--- config.mk ---
export PLATFORM = asap7
export DESIGN_NAME = sodor5_verif_init_seq
export DESIGN_NICKNAME = d
export VERILOG_FILES = /design/src/rtl/sodor5_verif_pkg.sv /design/src/rtl/sodor5_lfsr32.sv /design/src/rtl/sodor5_verif_init_seq.sv
export SDC_FILE = /design/constraint.sdc
export NUM_CORES = 1
export LEC_CHECK = 0
export BUFFER_PORTS_ARGS = -buffer_cell BUFx3_ASAP7_75t_R
export CAP_MARGIN = 20
export CORE_UTILIZATION = 59
export CORNER = TC
export DETAILED_ROUTE_END_ITERATION = 10
export PLACE_DENSITY = 0.87
export SKIP_CTS_REPAIR_TIMING = 1
export SLEW_MARGIN = 0
export SYNTH_ARGS = -nofsm -noshare
export SYNTH_HDL_FRONTEND = slang
export SYNTH_SLANG_ARGS = --single-unit
--- constraint.sdc ---
# times in ps, capacitances in fF
create_clock -name clk -period 1230 [get_ports clk]
set_clock_uncertainty 20 [all_clocks]
set_input_delay 0 -clock clk [delete_from_list [all_inputs] [get_ports clk]]
set_output_delay 0 -clock clk [all_outputs]
set_load 2 [all_outputs]
--- src/rtl/sodor5_verif_pkg.sv ---
// Shared types and constants for the sodor5 verification sequencer and its helpers.
package sodor5_verif_pkg;

    localparam int          DEF_NUM_REGS  = 32;
    localparam int          DEF_WORD_SIZE = 32;
    localparam logic [31:0] NOP_INSTR     = 32'h00000013;
    localparam logic [31:0] LFSR_POLY     = 32'h80200003;

    typedef enum logic [2:0] {
        ST_IDLE,
        ST_INIT_RF,
        ST_INIT_DM,
        ST_DRAIN,
        ST_RUN,
        ST_DONE
    } state_t;

    function automatic logic [31:0] lfsr_step(input logic [31:0] v);
        return (v >> 1) ^ (v[0] ? LFSR_POLY : 32'h0);
    endfunction

endpackage

--- src/rtl/sodor5_lfsr32.sv ---
// 32-bit Galois LFSR with a load-to-seed control; shared with the instruction generator.
module sodor5_lfsr32
    import sodor5_verif_pkg::*;
#(
    parameter logic [31:0] SEED = 32'h0000028E
) (
    input  logic        clk,
    input  logic        load,
    input  logic        advance,
    output logic [31:0] value
);

    // An all-zero state would lock the register, so a zero seed becomes 1.
    localparam logic [31:0] SEED_EFF = (SEED == 32'h0) ? 32'h1 : SEED;

    logic [31:0] lfsr_q;
    logic [31:0] lfsr_d;

    always_comb begin
        lfsr_d = lfsr_q;
        if (load) begin
            lfsr_d = SEED_EFF;
        end else if (advance) begin
            lfsr_d = lfsr_step(lfsr_q);
        end
    end

    always_ff @(posedge clk) begin
        lfsr_q <= lfsr_d;
    end

    assign value = lfsr_q;

endmodule

--- src/rtl/sodor5_verif_init_seq.sv ---
// Run sequencer: seeds the register file and dmem, holds the core in reset,
// releases it for a fixed number of cycles while forwarding instructions, then flags done.
module sodor5_verif_init_seq
    import sodor5_verif_pkg::*;
#(
    parameter int          NUM_REGS   = DEF_NUM_REGS,
    parameter int          WORD_SIZE  = DEF_WORD_SIZE,
    parameter int          DMEM_WORDS = 16,
    parameter int          RUN_CYCLES = 100,
    parameter logic [31:0] SEED       = 32'h0000028E
) (
    input  logic                          clk,
    input  logic                          reset,
    input  logic                          start,
    input  logic [WORD_SIZE-1:0]          instr_gen,
    output logic                          rf_wen,
    output logic [4:0]                    rf_waddr,
    output logic [WORD_SIZE-1:0]          rf_wdata,
    output logic                          dm_wen,
    output logic [$clog2(DMEM_WORDS)-1:0] dm_waddr,
    output logic [WORD_SIZE-1:0]          dm_wdata,
    output logic                          core_reset,
    output logic [WORD_SIZE-1:0]          instr,
    output logic                          busy,
    output logic                          done,
    output logic [31:0]                   cycle_count
);

    localparam int RF_AW = $clog2(NUM_REGS);
    localparam int DM_AW = $clog2(DMEM_WORDS);
    localparam int IDX_W = (RF_AW > DM_AW) ? RF_AW : DM_AW;
    localparam logic [WORD_SIZE-1:0] NOP_W = WORD_SIZE'(NOP_INSTR);

    state_t                 state_q, state_d;
    logic [IDX_W-1:0]       idx_q, idx_d;
    logic [31:0]            cnt_q, cnt_d;
    logic [32:0]            cnt_inc;

    logic                   rf_wen_q, rf_wen_d;
    logic [4:0]             rf_waddr_q, rf_waddr_d;
    logic [WORD_SIZE-1:0]   rf_wdata_q, rf_wdata_d;
    logic                   dm_wen_q, dm_wen_d;
    logic [DM_AW-1:0]       dm_waddr_q, dm_waddr_d;
    logic [WORD_SIZE-1:0]   dm_wdata_q, dm_wdata_d;
    logic                   core_reset_q, core_reset_d;
    logic [WORD_SIZE-1:0]   instr_q, instr_d;
    logic                   busy_q, busy_d;
    logic                   done_q, done_d;

    logic [31:0]            lfsr_value;

    // The LFSR steps on every edge that lands in INIT_RF, so its current value
    // is exactly the data owed to the write being registered on that edge.
    sodor5_lfsr32 #(
        .SEED (SEED)
    ) u_lfsr (
        .clk     (clk),
        .load    (reset),
        .advance (state_d == ST_INIT_RF),
        .value   (lfsr_value)
    );

    function automatic logic [WORD_SIZE-1:0] dm_pattern(input logic [3:0] nib);
        logic [WORD_SIZE-1:0] p;
        for (int i = 0; i < WORD_SIZE; i++) begin
            p[i] = nib[i % 4];
        end
        return p;
    endfunction

    assign cnt_inc = {1'b0, cnt_q} + 33'd1;

    always_ff @(posedge clk) begin
        if (reset) begin
            state_q      <= ST_IDLE;
            idx_q        <= '0;
            cnt_q        <= '0;
            rf_wen_q     <= 1'b0;
            rf_waddr_q   <= '0;
            rf_wdata_q   <= '0;
            dm_wen_q     <= 1'b0;
            dm_waddr_q   <= '0;
            dm_wdata_q   <= '0;
            core_reset_q <= 1'b1;
            instr_q      <= NOP_W;
            busy_q       <= 1'b0;
            done_q       <= 1'b0;
        end else begin
            state_q      <= state_d;
            idx_q        <= idx_d;
            cnt_q        <= cnt_d;
            rf_wen_q     <= rf_wen_d;
            rf_waddr_q   <= rf_waddr_d;
            rf_wdata_q   <= rf_wdata_d;
            dm_wen_q     <= dm_wen_d;
            dm_waddr_q   <= dm_waddr_d;
            dm_wdata_q   <= dm_wdata_d;
            core_reset_q <= core_reset_d;
            instr_q      <= instr_d;
            busy_q       <= busy_d;
            done_q       <= done_d;
        end
    end

    always_comb begin
        state_d = state_q;
        idx_d   = idx_q;
        cnt_d   = cnt_q;
        unique case (state_q)
            ST_IDLE, ST_DONE: begin
                if (start) begin
                    state_d = ST_INIT_RF;
                    idx_d   = '0;
                    cnt_d   = '0;
                end
            end
            ST_INIT_RF: begin
                if (idx_q == IDX_W'(NUM_REGS - 1)) begin
                    state_d = ST_INIT_DM;
                    idx_d   = '0;
                end else begin
                    idx_d = idx_q + IDX_W'(1);
                end
            end
            ST_INIT_DM: begin
                if (idx_q == IDX_W'(DMEM_WORDS - 1)) begin
                    state_d = ST_DRAIN;
                    idx_d   = '0;
                end else begin
                    idx_d = idx_q + IDX_W'(1);
                end
            end
            ST_DRAIN: begin
                state_d = ST_RUN;
            end
            ST_RUN: begin
                cnt_d = cnt_inc[32] ? 32'hFFFF_FFFF : cnt_inc[31:0];
                if (cnt_inc >= 33'(RUN_CYCLES)) begin
                    state_d = ST_DONE;
                end
            end
            default: begin
                state_d = ST_IDLE;
            end
        endcase
    end

    // Outputs are registered from the upcoming state so each write appears
    // in the very cycle its state is entered.
    always_comb begin
        rf_wen_d     = 1'b0;
        rf_waddr_d   = '0;
        rf_wdata_d   = '0;
        dm_wen_d     = 1'b0;
        dm_waddr_d   = '0;
        dm_wdata_d   = '0;
        core_reset_d = 1'b1;
        instr_d      = NOP_W;
        busy_d       = 1'b0;
        done_d       = (state_d == ST_DONE);
        unique case (state_d)
            ST_INIT_RF: begin
                rf_wen_d   = 1'b1;
                rf_waddr_d = 5'(idx_d);
                rf_wdata_d = (idx_d == '0) ? '0 : WORD_SIZE'(lfsr_value);
                busy_d     = 1'b1;
            end
            ST_INIT_DM: begin
                dm_wen_d   = 1'b1;
                dm_waddr_d = DM_AW'(idx_d);
                dm_wdata_d = dm_pattern(4'(idx_d));
                busy_d     = 1'b1;
            end
            ST_DRAIN: begin
                busy_d = 1'b1;
            end
            ST_RUN: begin
                core_reset_d = 1'b0;
                busy_d       = 1'b1;
                instr_d      = (state_q == ST_RUN) ? instr_gen : NOP_W;
            end
            default: begin
            end
        endcase
    end

    assign rf_wen      = rf_wen_q;
    assign rf_waddr    = rf_waddr_q;
    assign rf_wdata    = rf_wdata_q;
    assign dm_wen      = dm_wen_q;
    assign dm_waddr    = dm_waddr_q;
    assign dm_wdata    = dm_wdata_q;
    assign core_reset  = core_reset_q;
    assign instr       = instr_q;
    assign busy        = busy_q;
    assign done        = done_q;
    assign cycle_count = cnt_q;

endmodule
==> results.py <==
metrics = {
    "routing": {
        "drcViolationCount": 0,
        "wl_m2_um": 803,
        "wl_mm": 2.42,
        "first_pass_iters": 4,
        "wl_per_cell_um": 1.98,
        "m3WireLength_mm": 1.27,
        "vias": 8058,
        "m4_wirelength_um": 235,
        "postRouteAntennaNets": 0,
        "drt-initial-drc-count": 181,
        "via_per_inst": 6.58,
    },
    "floorplanning": {
        "start_util": 0.605,
        "rows": 47,
        "core_area_um2": 163,
        "die_height_um": 14.9,
        "io_pins": 177,
        "die_x_um": 14.9,
        "dieArea_um2": 223,
    },
    "synth": {
        "synthTopCellsByArea": "DFFHQNx1 (44%), INVx1 (6.9%), BUFx2 (5.3%)",
        "yosysUniqueCellTypes": 38,
        "syn_nets": 836,
        "synth.avg_cell_area_um2": 0.123,
        "ys_ff_latch": 150,
        "yosysMostFrequentCell": "INVx1",
        "syn_inst": 801,
        "synth_ff_type": "DFFHQNx1",
        "synth_top_cell_area_share": 0.444,
        "synthArstFlopShare": 0,
        "synth_warnings": 1,
        "yosysTopAreaCell": "DFFHQNx1",
        "yosysSeqAreaShare": 0.444,
        "synthesis.area_um2": 98.6,
        "ys_top_cells_by_count": "INVx1 (155), DFFHQNx1 (150), BUFx2 (72)",
    },
    "setup_path": {
        "slowest_delay_ps": 93,
        "rrSetupSlack_ps": 664,
        "end_kind": "register",
        "setup.worst_path.start_class": "register",
        "crit_top_cell": "OR3x1",
        "critPathLaunch": "cycle_count[0]$_SDFFE_PP0P_",
        "path_class": "reg2reg",
        "cp_cell_sequence": "OR3x1 -> OR2x6 -> OR3x1 -> OR4x1 -> XNOR2x2 -> AND5x1 -> AND5x2 -> AND2x2 -> BUFx2",
        "required_ps": 1282,
        "rr_endpoint": "instr[20]$_SDFF_PP0_",
        "ff2ff_path_depth": 9,
        "crit_fanout": 32,
        "arrival_ps": 618,
        "reg2reg_from": "cycle_count[0]$_SDFFE_PP0P_",
        "cpMaxStageDelayCell": "AND5x2",
    },
    "placement": {
        "dp_hpwl_mm": 1.29,
        "gp_congestion": 0.556,
        "port_buffers": 176,
    },
    "min_path": {
        "hold_path_class": "in2reg",
        "holdPathEnd": "u_lfsr.value[0]$_SDFFE_PP0P_",
        "holdPathStages": 6,
        "min_from": "reset",
    },
    "pwr": {
        "total_power_mw": 0.371,
        "switching_share": 0.286,
        "p_int_mw": 0.265,
        "clkPwrFrac": 0.380,
        "p_sw_mw": 0.106,
        "p_leak_nw": 141,
        "p_comb_frac": 0.168,
        "seqPwrFrac": 0.452,
        "power_density_nw_per_um2": 2820,
        "ir_worst_vdd_mv": 1.22,
    },
    "global_route": {
        "grt_start_max_net_pins": 47,
        "grt-busiest-layer": "M2",
        "grt_use_m3": 0.193,
        "grt_use_total": 0.0985,
        "use_m2": 0.218,
        "m4_usage": 0.0332,
        "grt_pass1_vias": 6102,
        "grt_pass1_wl_mm": 2.89,
        "grt.overflow.total": 0,
    },
    "timing": {
        "slew_viol_final": 0,
        "hold_viol": 0,
        "fin_crit_sh": 0.460,
        "tightest_slew_ps": 224,
        "slew_headroom": 0.299,
        "period_minus_slack_ps": 566,
        "fmax_mhz": 1770,
        "finalSetupViolCount": 0,
        "rsz0062_at_grt": "no",
        "tns_ps": 0,
    },
    "final_layout": {
        "drive_gt1_frac": 0.506,
        "final_net_count": 1152,
        "area_delta_synth_final_pct": 33.4,
        "n_antenna_cell": 0,
        "fin_util": 0.807,
    },
    "clock_network": {
        "cts_buffer_depth": 2,
        "clk_pin_slew_ps": 17,
        "clockRootBuffer": "BUFx4",
        "cts_tree": "done",
        "clkLatencyLatePin_ps": 85,
        "h-tree-depth": 4,
        "clock_sinks": 150,
        "numCtsBuffers": 17,
    },
    "outcome": {
        "status": "complete, no violations",
    },
    "flow_run": {
        "drv_cap": 0,
    },
}
## worst max-delay path, delay by kind of cell, from the launching register on
kind	cells	cell delay, ps
XOR/XNOR	1	33
AND/OR/NAND/NOR	7	390
buffers and inverters	1	19
flip-flops	1	72
## registers in the layout (all words and copies together) (netlist names)
register	cells
dm_wdata	1
instr	32
rf_wen	1
dm_waddr	3
idx_q	5
core_reset	1
dm_wen	1
rf_waddr	5
cycle_count	32
busy	1
state_q	3
u_lfsr.value	32
done	1
rf_wdata	32
## cell families (layout without fill, tap and decap cells)
group                      count (synthesis)  after routing  synth area share
and+or+nand+nor                          241            241             0.229
buffers and inverters                    235            564             0.132
AOI/OAI and AO/OA                        161            161             0.173
DFF                                      150            150             0.444
xor gates and xnor gates                  13             13            0.0211
adders and majority gates                  1              1           0.00133
## layout by cell type, fill, tap and decap left out, types with 2 or more instances in the layout
cell type,synthesis,layout
AND2x2,43,43
OAI21x1,7,7
CKINVDCx5p33,0,2
XOR2x2,2,2
BUFx10,0,16
XNOR2x2,11,11
CKINVDCx6p67,0,2
AO32x1,3,3
AND3x1,45,45
DFFHQNx1,150,150
BUFx3,3,177
OR3x1,23,23
OR4x1,15,15
OR4x2,2,2
INVx1,155,155
OR2x2,15,15
AND2x4,7,7
OA211x2,30,30
INVx3,0,3
OA22x2,4,4
AO21x1,56,56
INVx6,0,4
NAND2x1,26,26
OA21x2,42,42
OR5x1,4,4
OAI22x1,4,4
AND4x1,5,5
NOR3x1,3,3
AND5x1,3,3
BUFx2,72,200
AOI21x1,10,10
NOR2x1,46,46
## metrics by stage
| stage | setup WS [ps] | hold slack (ps) | cells | cell area [um^2] |
|---|---|---|---|---|
| floorplan | 769 | -16.6 | 801 | 98.6 |
| global placement | 697 | -0.129 | 992 | 111 |
| detailed placement | 692 | 0.111 | 992 | 111 |
| CTS | 692 | -92.7 | 1024 | 117 |
| global route | 654 | 9.67 | 1224 | 132 |
| finish | 664 | 4.39 | 1224 | 132 |
## worst max-delay path by stage
stage,slack [ps],end
finish,664,instr[20]$_SDFF_PP0_
floorplan,769,instr[27]$_SDFF_PP0_
global placement,697,instr[25]$_SDFF_PP0_
global route,654,instr[20]$_SDFF_PP0_
detailed placement,692,instr[18]$_SDFF_PP0_
CTS,692,instr[18]$_SDFF_PP0_
## power by group through the flow
stage / Clock, mW / Combinational [mW] / Sequential [mW]
after floorplan: 0 / 0.0457 / 0.171
after global placement: 0 / 0.0506 / 0.172
after detailed placement: 0 / 0.0511 / 0.172
after CTS: 0.141 / 0.0514 / 0.167
after global routing: 0.145 / 0.0650 / 0.168
final: 0.141 / 0.0622 / 0.168
## metal layers
metal,up-vias,part of all wire
M6,0,0
M7,-,0
M3,595,0.52
M1,3164,-
M2,4156,0.33
M5,0,0.048
M4,143,0.097
## layout make-up
| cell class | count | area (um^2) |
|---|---|---|
| Timing Repair Buffer | 377 | 30.1 |
| Tap cell | 94 | 2.74 |
| Fill cell | 643 | 31.5 |
| Clock inverter | 14 | 2.60 |
| Clock buffer | 18 | 3.81 |
| Multi-Input combinational cell | 416 | 41.9 |
| Inverter | 155 | 6.78 |
| Sequential cell | 150 | 43.7 |
Note: power is estimated with default switching activity, not from simulation.
